<file path="config.mk">
export PLATFORM = ihp-sg13g2
export DESIGN_NAME = decrypt_core_flat
export DESIGN_NICKNAME = d
export VERILOG_FILES = /design/src/rtl/decrypt_core.sv /design/src/rtl/decrypt_core_if.sv /design/src/flat_wrapper.sv
export SDC_FILE = /design/constraint.sdc
export NUM_CORES = 1
export LEC_CHECK = 0
export BUFFER_PORTS_ARGS = -buffer_cell sg13g2_buf_4
export CAP_MARGIN = 20
export CORE_AREA = 20 20 83 86
export DETAILED_ROUTE_END_ITERATION = 8
export DIE_AREA = 0 0 103 106
export PLACE_DENSITY = 0.73
export SYNTH_ARGS = -nofsm -noshare
export SYNTH_HDL_FRONTEND = slang
export SYNTH_SLANG_ARGS = --single-unit
</file>
<file path="constraint.sdc">
create_clock -name clk -period 2.05 [get_ports clk]
set_input_delay 0.205 -clock clk [delete_from_list [all_inputs] [get_ports clk]]
set_output_delay 0.205 -clock clk [all_outputs]
set_load 0.02 [all_outputs]
</file>
<file path="src/rtl/decrypt_core.sv">
// decrypt_core: two-stage valid/ready streaming byte decrypter.
// Byte n of a frame decrypts as D = PERM_INV(C ^ KEY[n mod 3]).
// Stage 1 applies the rotating XOR key, and stage 2 undoes the bit permutation.
// Optional macro DECRYPT_CFG_EN adds writable key registers (cfg_we/cfg_sel/cfg_key).
package encrypt_config;
  localparam logic [7:0] XOR_KEY1 = 8'hDE;
  localparam logic [7:0] XOR_KEY2 = 8'hAD;
  localparam logic [7:0] XOR_KEY3 = 8'hBE;
  // Encrypt permutation: ciphertext bit i = plaintext bit PERM_i
  localparam int unsigned PERM_0 = 7;
  localparam int unsigned PERM_1 = 6;
  localparam int unsigned PERM_2 = 5;
  localparam int unsigned PERM_3 = 4;
  localparam int unsigned PERM_4 = 3;
  localparam int unsigned PERM_5 = 2;
  localparam int unsigned PERM_6 = 1;
  localparam int unsigned PERM_7 = 0;
endpackage

module decrypt_core
  import encrypt_config::*;
#(
  parameter int unsigned DATA_W  = 8,
  parameter int unsigned KEY_CNT = 3
) (
  input  logic             clk,
  input  logic             n_rst,
`ifdef DECRYPT_CFG_EN
  input  logic             cfg_we,
  input  logic [1:0]       cfg_sel,
  input  logic [7:0]       cfg_key,
`endif
  decrypt_core_if.slave    bus
);

  if (DATA_W != 8) begin : g_bad_data_w
    $error("decrypt_core: DATA_W must be 8");
  end
  if (KEY_CNT < 1 || KEY_CNT > 3) begin : g_bad_key_cnt
    $error("decrypt_core: KEY_CNT must be 1..3");
  end

  localparam logic [1:0] LAST_IDX = 2'(KEY_CNT - 1);
  localparam logic [2:0] PERM [8] = '{3'(PERM_0), 3'(PERM_1), 3'(PERM_2), 3'(PERM_3),
                                      3'(PERM_4), 3'(PERM_5), 3'(PERM_6), 3'(PERM_7)};

  logic [DATA_W-1:0] w_keys [3];
  logic [1:0]        w_key_sel;
  logic [DATA_W-1:0] w_key;
  logic [DATA_W-1:0] w_plain;
  logic              w_s2_adv;
  logic              w_s1_adv;
  logic              w_accept;

  logic              r_s1_valid;
  logic [DATA_W-1:0] r_s1_data;
  logic              r_s1_sof;
  logic              r_out_valid;
  logic [DATA_W-1:0] r_out_data;
  logic              r_out_sof;
  logic [1:0]        r_key_idx;

`ifdef DECRYPT_CFG_EN
  logic [DATA_W-1:0] r_keys [3];

  // Writable key bank; an accept in the write cycle still sees the old value
  always_ff @(posedge clk or negedge n_rst) begin
    if (!n_rst) begin
      r_keys[0] <= XOR_KEY1;
      r_keys[1] <= XOR_KEY2;
      r_keys[2] <= XOR_KEY3;
    end else if (cfg_we) begin
      case (cfg_sel)
        2'd0:    r_keys[0] <= cfg_key;
        2'd1:    r_keys[1] <= cfg_key;
        2'd2:    r_keys[2] <= cfg_key;
        default: ;
      endcase
    end
  end

  assign w_keys[0] = r_keys[0];
  assign w_keys[1] = r_keys[1];
  assign w_keys[2] = r_keys[2];
`else
  assign w_keys[0] = XOR_KEY1;
  assign w_keys[1] = XOR_KEY2;
  assign w_keys[2] = XOR_KEY3;
`endif

  // Handshake: a stage may load when it is empty or its content moves on
  assign w_s2_adv     = !r_out_valid || bus.out_ready;
  assign w_s1_adv     = !r_s1_valid || w_s2_adv;
  assign w_accept     = bus.in_valid && w_s1_adv;
  assign bus.in_ready = w_s1_adv;

  // Key selection: start of frame always restarts at the first key
  always_comb begin
    w_key_sel = bus.in_sof ? 2'd0 : r_key_idx;
    w_key     = w_keys[0];
    case (w_key_sel)
      2'd1:    w_key = w_keys[1];
      2'd2:    w_key = w_keys[2];
      default: w_key = w_keys[0];
    endcase
  end

  // Inverse permutation: plaintext bit PERM_i is taken from stage-1 bit i
  always_comb begin
    w_plain = '0;
    for (int unsigned i = 0; i < DATA_W; i++) begin
      w_plain[PERM[i]] = r_s1_data[i];
    end
  end

  // Stage 1: XOR with the rotating key on accept
  always_ff @(posedge clk or negedge n_rst) begin
    if (!n_rst) begin
      r_s1_valid <= 1'b0;
      r_s1_data  <= '0;
      r_s1_sof   <= 1'b0;
    end else if (w_s1_adv) begin
      r_s1_valid <= w_accept;
      if (w_accept) begin
        r_s1_data <= bus.in_data ^ w_key;
        r_s1_sof  <= bus.in_sof;
      end
    end
  end

  // Stage 2: permute into the output register; held while stalled
  always_ff @(posedge clk or negedge n_rst) begin
    if (!n_rst) begin
      r_out_valid <= 1'b0;
      r_out_data  <= '0;
      r_out_sof   <= 1'b0;
    end else if (w_s2_adv) begin
      r_out_valid <= r_s1_valid;
      r_out_data  <= w_plain;
      r_out_sof   <= r_s1_sof;
    end
  end

  // Key index for the next accepted byte, wrapping after the last key
  always_ff @(posedge clk or negedge n_rst) begin
    if (!n_rst) begin
      r_key_idx <= '0;
    end else if (w_accept) begin
      if (bus.in_sof) begin
        r_key_idx <= 2'd1;
      end else if (r_key_idx == LAST_IDX) begin
        r_key_idx <= '0;
      end else begin
        r_key_idx <= r_key_idx + 2'd1;
      end
    end
  end

  assign bus.out_valid = r_out_valid;
  assign bus.out_data  = r_out_data;
  assign bus.out_sof   = r_out_sof;
  assign bus.key_idx   = r_key_idx;

endmodule

</file>
<file path="src/rtl/decrypt_core_if.sv">
// decrypt_core_if: ciphertext-in / plaintext-out streaming bus for decrypt_core.
// The master drives bytes in and accepts plaintext. The slave is the decrypter.
interface decrypt_core_if #(
  parameter int unsigned DATA_W = 8
) ();
  logic              in_valid;
  logic              in_ready;
  logic [DATA_W-1:0] in_data;
  logic              in_sof;
  logic              out_valid;
  logic              out_ready;
  logic [DATA_W-1:0] out_data;
  logic              out_sof;
  logic [1:0]        key_idx;

  modport master (
    output in_valid, in_data, in_sof, out_ready,
    input  in_ready, out_valid, out_data, out_sof, key_idx
  );

  modport slave (
    input  in_valid, in_data, in_sof, out_ready,
    output in_ready, out_valid, out_data, out_sof, key_idx
  );
endinterface

</file>
<file path="src/flat_wrapper.sv">
// flat-port wrapper written by rule: the top's interface ports become plain ports
module decrypt_core_flat import encrypt_config::*;
#(
  parameter int unsigned DATA_W  = 8,
  parameter int unsigned KEY_CNT = 3
)
  (clk, n_rst, bus_in_valid, bus_in_data, bus_in_sof, bus_out_ready, bus_in_ready, bus_out_valid, bus_out_data, bus_out_sof, bus_key_idx);
  decrypt_core_if #(.DATA_W(DATA_W)) bus_i ();
  input  logic clk;
  input  logic n_rst;
  input wire logic [$bits(bus_i.in_valid)-1:0] bus_in_valid;
  input wire logic [$bits(bus_i.in_data)-1:0] bus_in_data;
  input wire logic [$bits(bus_i.in_sof)-1:0] bus_in_sof;
  input wire logic [$bits(bus_i.out_ready)-1:0] bus_out_ready;
  output wire logic [$bits(bus_i.in_ready)-1:0] bus_in_ready;
  output wire logic [$bits(bus_i.out_valid)-1:0] bus_out_valid;
  output wire logic [$bits(bus_i.out_data)-1:0] bus_out_data;
  output wire logic [$bits(bus_i.out_sof)-1:0] bus_out_sof;
  output wire logic [$bits(bus_i.key_idx)-1:0] bus_key_idx;
  assign bus_i.in_valid = bus_in_valid;
  assign bus_i.in_data = bus_in_data;
  assign bus_i.in_sof = bus_in_sof;
  assign bus_i.out_ready = bus_out_ready;
  assign bus_in_ready = bus_i.in_ready;
  assign bus_out_valid = bus_i.out_valid;
  assign bus_out_data = bus_i.out_data;
  assign bus_out_sof = bus_i.out_sof;
  assign bus_key_idx = bus_i.key_idx;
  decrypt_core #(.DATA_W(DATA_W), .KEY_CNT(KEY_CNT)) u_core (.clk(clk), .n_rst(n_rst), .bus(bus_i));
endmodule
</file>
==> qor.txt, run 1 <==
clock root buffer: buf_2
Sink Count: 22
antenna viol nets, final: 0
Num CTS Buffers: 5
share of cells above drive strength 1: 31.07%
Worst Path Arrival: 1.08 ns
max-fanout violation count: 0
Pre-antenna DRT Iters: 4
clk slew on worst S/H paths: 0.07 ns
Final GP Congestion: 0.4824
Finished Core Util: 54.47%
Layout Skew: 0.003374 ns
Synthesized Nets: 82
all-layer global routing usage: 3.603%
Die X: 103 um
max_cap viols: 0
CP startpoint kind: flop
Tap Cells: 0
nets@finish: 116
simple-gate share of the synthesized area: 8.981%
Post-Route WL: 2527 um
Metal3 wire length: 1089 um
HP Class: primary input to flop
Syn Inst Count: 69
synthesized flop and latch total: 22
Slew HR: 91.06%
Max VDD drop: 6.005 mV
row cnt: 16
worst-margin pin slew: 0.2241 ns
most frequent cells in the layout: buf_4, dfrbpq_1, mux2_1
total grt overflow: 0
Post-Syn Area: 1657 um^2
IO Port Bufs: 25
WP data required: 2.14 ns
post-synthesis xor/xnor area fraction: 5.257%
Final Hold Viols: 0
main combinational cell family by area after synthesis: multiplexers
mux cell area share after synthesis: 12.05%
clk buf depth: 2
most common cell after layout, fill and taps aside: buf_4
DP Wirelength: 2037 um
area delta synth->final: 24.10%
Critical-path top delay cell: dfrbpq_1
Netlist cell types: 16
Metal2 Routed Length: 1434 um
Metal3 usage: 5.497%
Compound-Gate Fraction of Synth Area: 4.929%
Worst-Skew Late Latency: 0.19 ns
leakage: 121.5 nW
syn_area_per_cell: 24.01 um^2
DR WL/cell: 24.53 um
final slew viol count: 0
cts hold-fix bufs: 0
global-route wire length before repair: 4024 um
CP cell instances: nand3b_1 -> nand2_2 -> buf_1 -> mux2_1
via count: 545
synth warn: 1
core area: 3774 um^2
Crit Path Max Fanout: 8
most used routing layer: Metal2
antenna diode count: 0
number of setup buffers added after CTS: 0
register area share after synthesis: 65.06%
height of the die: 106 um
Post-CTS Resized: 0
initial antenna violation count: 0
fmax: 1013 MHz
grt Metal4 use: 0%
endpoints failing setup: 0
CTS tree: built
CP peak stage delay: 0.21 ns
vias per cell: 5.291
H-tree Lvls: 2
RSZ-0062 raised after global routing: false
DR iter-0 viols: 35
CP endpoint kind: flop
largest net degree at the start of global routing: 9
routed wl Metal4: 2 um
Metal2 Track Usage GR: 9.517%
Starting Density: 43.89%
Final Critical Period: 0.9874 ns
status: completed
Tcrit/Tclk final: 48.16%
die area: 10,920 um^2
vias in the first global route: 643
Power Dens Cells: 516.7 nW/um^2
Residual DRC: 0
I/O pins: 26
critical path class: flop to flop
setup TNS after final layout: 0 ns
==> flip-flops by register name, summed over array words and instances (netlist names) <==
signal and flops:
u_core.bus.out_data 8, u_core.r_s1_data 8, u_core.bus.key_idx 2, u_core.bus.out_sof 1, u_core.bus.out_valid 1, u_core.r_s1_sof 1, u_core.r_s1_valid 1
==> final cells by class <==
class / count / area, um^2
fill: 205 / 1718
inverter: 1 / 5.443
clock buffer: 5 / 45.36
multi-input combinational: 43 / 517.1
timing repair buffer: 30 / 399.2
sequential: 22 / 1078
clock inverter: 2 / 10.89
==> cell usage after synthesis <==
cell type | count | area (um^2)
dfrbpq_1 | 22 | 1078
mux2_1 | 11 | 199.6
nand2_1 | 8 | 58.06
o21ai_1 | 8 | 72.58
nand2b_1 | 3 | 27.22
xnor2_1 | 3 | 43.55
xor2_1 | 3 | 43.55
buf_8 | 2 | 47.17
nor2_1 | 2 | 14.52
a21oi_1 | 1 | 9.072
buf_2 | 1 | 9.072
inv_1 | 1 | 5.443
nand2_2 | 1 | 10.89
nand3b_1 | 1 | 12.70
nor3_1 | 1 | 9.072
nor3_2 | 1 | 16.33
==> stage by stage <==
stage / worst slack (ns) / hold WS (ns) / cell area [um^2] / instances / total power [mW]
after floorplan: 1.078 / 0.2624 / 1657 / 69 / 0.8349
after global placement: 1.029 / 0.2717 / 1999 / 96 / 0.9336
after detailed placement: 0.9797 / 0.2762 / 1999 / 96 / 0.9371
after CTS: 1.042 / 0.1520 / 2056 / 103 / 1.071
after global routing: 0.9834 / 0.1504 / 2056 / 103 / 1.111
final: 1.063 / 0.1553 / 2056 / 103 / 1.062
==> kinds of logic (layout without fill, tap and decap cells) <==
| group | after synthesis | in the layout |
|---|---|---|
| simple gates | 17 | 17 |
| compound gates | 9 | 9 |
| buf+inv | 4 | 38 |
| mux | 11 | 11 |
| xor+xnor | 6 | 6 |
| flops | 22 | 22 |
==> per-layer routing <==
metal / part of all wire [%] / vias to the layer above
Metal5: 0 / -
Metal4: 0.079 / 0
Metal3: 43 / 2
Metal2: 57 / 228
Metal1: - / 315
==> worst paths after layout <==
check | from | end | slack (ns) | depth (start not counted)
worst min-delay path | bus_in_data[2] | u_core.r_s1_data[2] | 0.16 | 2
worst min register to register | u_core.r_s1_data[1] | u_core.r_s1_data[1] | 0.29 | 2
worst max register to register | u_core.bus.out_valid | u_core.bus.key_idx[1] | 1.06 | 4
max in group asynchronous | n_rst | u_core.r_s1_data[3] | 1.54 | 2
worst max-delay path | u_core.bus.out_valid | u_core.bus.key_idx[1] | 1.06 | 4
min in group asynchronous | n_rst | u_core.bus.key_idx[0] | 0.21 | 1
==> critical path: cells and delay by family, from the launching register on <==
| kind | cells | cell delay, ns |
|---|---|---|
| AND/OR/NAND/NOR | 2 | 0.28 |
| flip-flops | 1 | 0.21 |
| buffers and inverters | 1 | 0.19 |
| multiplexers | 1 | 0.19 |
==> where the power goes <==
group          total (mW)  switching [mW]  internal (mW)
combinational       0.200          0.0868          0.113
sequential          0.720          0.0339          0.686
clock               0.142          0.0902         0.0517
total                1.06           0.211          0.851
Note: power is estimated with default switching activity, not from simulation.
==> inputs of run 2 (changes only) <==
--- a/config.mk
+++ b/config.mk
@@ -10,7 +10,7 @@
 export CORE_AREA = 20 20 83 86
 export DETAILED_ROUTE_END_ITERATION = 8
 export DIE_AREA = 0 0 103 106
-export PLACE_DENSITY = 0.73
+export PLACE_DENSITY = 0.75
 export SYNTH_ARGS = -nofsm -noshare
 export SYNTH_HDL_FRONTEND = slang
 export SYNTH_SLANG_ARGS = --single-unit
==> constraint.sdc (replaced) <==
create_clock -name clk -period 0.8 [get_ports clk]
set_input_delay 0.08 -clock clk [delete_from_list [all_inputs] [get_ports clk]]
set_output_delay 0.08 -clock clk [all_outputs]
set_load 0.02 [all_outputs]
==> run 2 against run 1 <==
  * Design area up 8.9%
  * Worst setup slack worse by 1.1 ns
  * Die area unchanged
  * Hold slack worse by 0.12 ns
  * Count of clock-buffer cells in the layout up 1
  * Via count up 12%
  * Sequential cell count unchanged
  * Routed wire length up 7.2%
  * Clock power rose to 2.6 times the previous value
  * Non-clock buffer count up 14
  * Critical path type unchanged
  * Largest cell class unchanged
  * Largest power group unchanged
  * Highest routed layer is now Metal3
==> qor.txt, run 2 (same netlist as run 1, synthesis figures left out) <==
R2R setup slack: 0.004 ns (-1.06 ns)
largest net degree at the start of global routing: 9 (unchanged)
Slew HR: 92.67% (+1.6 points)
via count: 609 (+12%)
Final Hold Viols: 0 (unchanged)
origin of the worst min-delay path: bus_in_data[3]
total grt overflow: 0 (unchanged)
worst-margin pin slew: 0.1838 ns (-0.04035 ns)
WP data required: 0.89 ns (-1.25 ns)
I/O pins: 26 (unchanged)
RSZ-0062 raised after global routing: true
Power Dens Cells: 1257 nW/um^2 (+140%)
max-fanout violation count: 0 (unchanged)
most common cell after layout, fill and taps aside: buf_4
cells on worst reg2reg path: 4 (unchanged)
nets@finish: 130 (+12%)
Post-Route WL: 2709 um (+7.2%)
Worst-Skew Late Latency: 0.19 ns (about the same)
Crit Path Max Fanout: 6 (-2)
max_cap viols: 0 (unchanged)
final worst-path setup slack: 0.004493 ns (-1.058 ns)
all-layer global routing usage: 3.747% (+0.14 points)
core area: 3774 um^2 (unchanged)
Residual DRC: 0 (unchanged)
FF/Latch Area: 1081 um^2 (+0.34%)
DR WL/cell: 22.96 um (-6.4%)
area delta synth->final: 35.16%
filler instances: 192 (-6.3%)
endpoints failing setup: 0 (unchanged)
Starting Density: 43.89% (unchanged)
clk buf depth: 2 (unchanged)
HP Class: primary input to flop
worst r2r dst: u_core.r_s1_sof
DR iter-0 viols: 23 (-34%)
multi-input logic area: 546.1 um^2 (+5.6%)
antenna diode count: 0 (unchanged)
Metal3 wire length: 1068 um (-1.9%)
routed wl Metal4: 0 um (-100%)
Finished Core Util: 59.33% (+4.9 points)
Final Critical Period: 0.7955 ns (-0.1919 ns)
initial antenna violation count: 0 (unchanged)
Metal2 Routed Length: 1641 um (+14%)
placed cells: 101 (+5.2%)
Num CTS Buffers: 5 (unchanged)
H-tree Lvls: 2 (unchanged)
height of the die: 106 um (unchanged)
DP Worst Slack: -0.01198 ns (-0.9917 ns)
Die X: 103 um (unchanged)
vias per cell: 5.161 (-2.5%)
CP startpoint kind: flop
reg-to-reg critical path startpoint: u_core.bus.out_valid
Tcrit/Tclk final: 99.44% (+51 points)
row cnt: 16 (unchanged)
final slew viol count: 0 (unchanged)
clock root buffer: buf_2
antenna viol nets, final: 0 (unchanged)
global-route wire length before repair: 4248 um (+5.6%)
IO Port Bufs: 25 (unchanged)
Max VDD drop: 8.947 mV (+49%)
most frequent cells in the layout: buf_4, dfrbpq_1, buf_1
worst-case hold path end point: u_core.r_s1_data[3]
count of non-filler cells in the finished layout: 118 (+15%)
CP endpoint kind: flop
Sink Count: 22 (unchanged)
die area: 10,920 um^2 (unchanged)
status: completed
Final GP Congestion: 0.5029 (+4.2%)
share of cells above drive strength 1: 41.53% (+10 points)
vias in the first global route: 656 (+2.0%)
Worst Path Arrival: 0.88 ns (-0.20 ns)
Pre-antenna DRT Iters: 3 (-1)
DP Wirelength: 2112 um (+3.7%)
critical path class: flop to flop
WHS Path Cells: 2 (unchanged)
leakage: 113.9 nW (-6.3%)
Layout Skew: 0.007638 ns (+0.004264 ns)
clk slew on worst S/H paths: 0.07 ns (about the same)
CTS tree: built
Tap Cells: 0 (unchanged)
fmax: 1257 MHz (+24%)
[run 2: changes by cell type in the layout (fill, tap and decap cells not counted)]
cell	delta
buf_1	+9
buf_8	+2
dfrbpq_1	-2
nand2_2	+8
dfrbpq_2	+2
inv_2	+1
buf_2	+4
nand2_1	-8
inv_1	-1
[run 2: power by group]
group	switching, mW	total (mW)	internal [mW]
Sequential	0.0909	1.85	1.76
Combinational	0.252	0.590	0.338
Clock	0.224	0.371	0.146
[run 2: final cells by class]
cell class,instances,share of cell area [%]
clock inverter,2,0.4862
multi-input combinational,43,24.39
inverter,1,0.3241
clock buffer,6,2.350
timing repair buffer,44,24.15
sequential,22,48.30
[run 2: routing by layer]
layer | up-vias | share of wire (%) | global-route usage (%)
Metal1 | 346 | - | -
Metal2 | 263 | 61 | 10.39
Metal3 | 0 | 39 | 5.365
Metal4 | 0 | 0 | 0
Metal5 | - | 0 | 0
[run 2: how the worst max path moves through the flow]
stage                                startpoint                    end  slack [ns]  cells past startpoint
after floorplan            u_core.bus.out_valid  u_core.bus.key_idx[1]       -0.12                      4
after global placement    u_core.bus.key_idx[0]    u_core.r_s1_data[4]        0.02                      4
after detailed placement  u_core.bus.key_idx[0]    u_core.r_s1_data[4]       -0.01                      4
after CTS                     u_core.r_s1_valid           bus_in_ready       0.002                      3
after global routing          u_core.r_s1_valid    u_core.r_s1_data[5]       -0.05                      5
final                      u_core.bus.out_valid        u_core.r_s1_sof       0.004                      4
[run 2: timing repair]
action | in CTS | in global routing
setup buffers | 3 | 6
hold buffers | 0 | 0
pin swaps | 3 | 7
setup endpoints to repair | 4 | 10
resized for setup | 1 | 9
[run 2: worst max-delay path, cell delays in order, from the launching register on]
cell and delay [ns]:
dfrbpq_2 0.20, nand3b_1 0.12, nand2_2 0.12, buf_1 0.10, mux2_1 0.15
[run 2: stage by stage]
| step | TNS [ns] | power, mW | hold slack, ns | area (um^2) |
|---|---|---|---|---|
| after floorplan | -0.7192 | 2.144 | 0.1612 | 1662 |
| after global placement | 0 | 2.419 | 0.2350 | 2077 |
| after detailed placement | -0.01580 | 2.435 | 0.2400 | 2077 |
| after CTS | 0 | 2.801 | 0.03249 | 2165 |
| after global routing | -0.3580 | 2.939 | 0.02174 | 2239 |
| final | 0 | 2.815 | 0.03622 | 2239 |
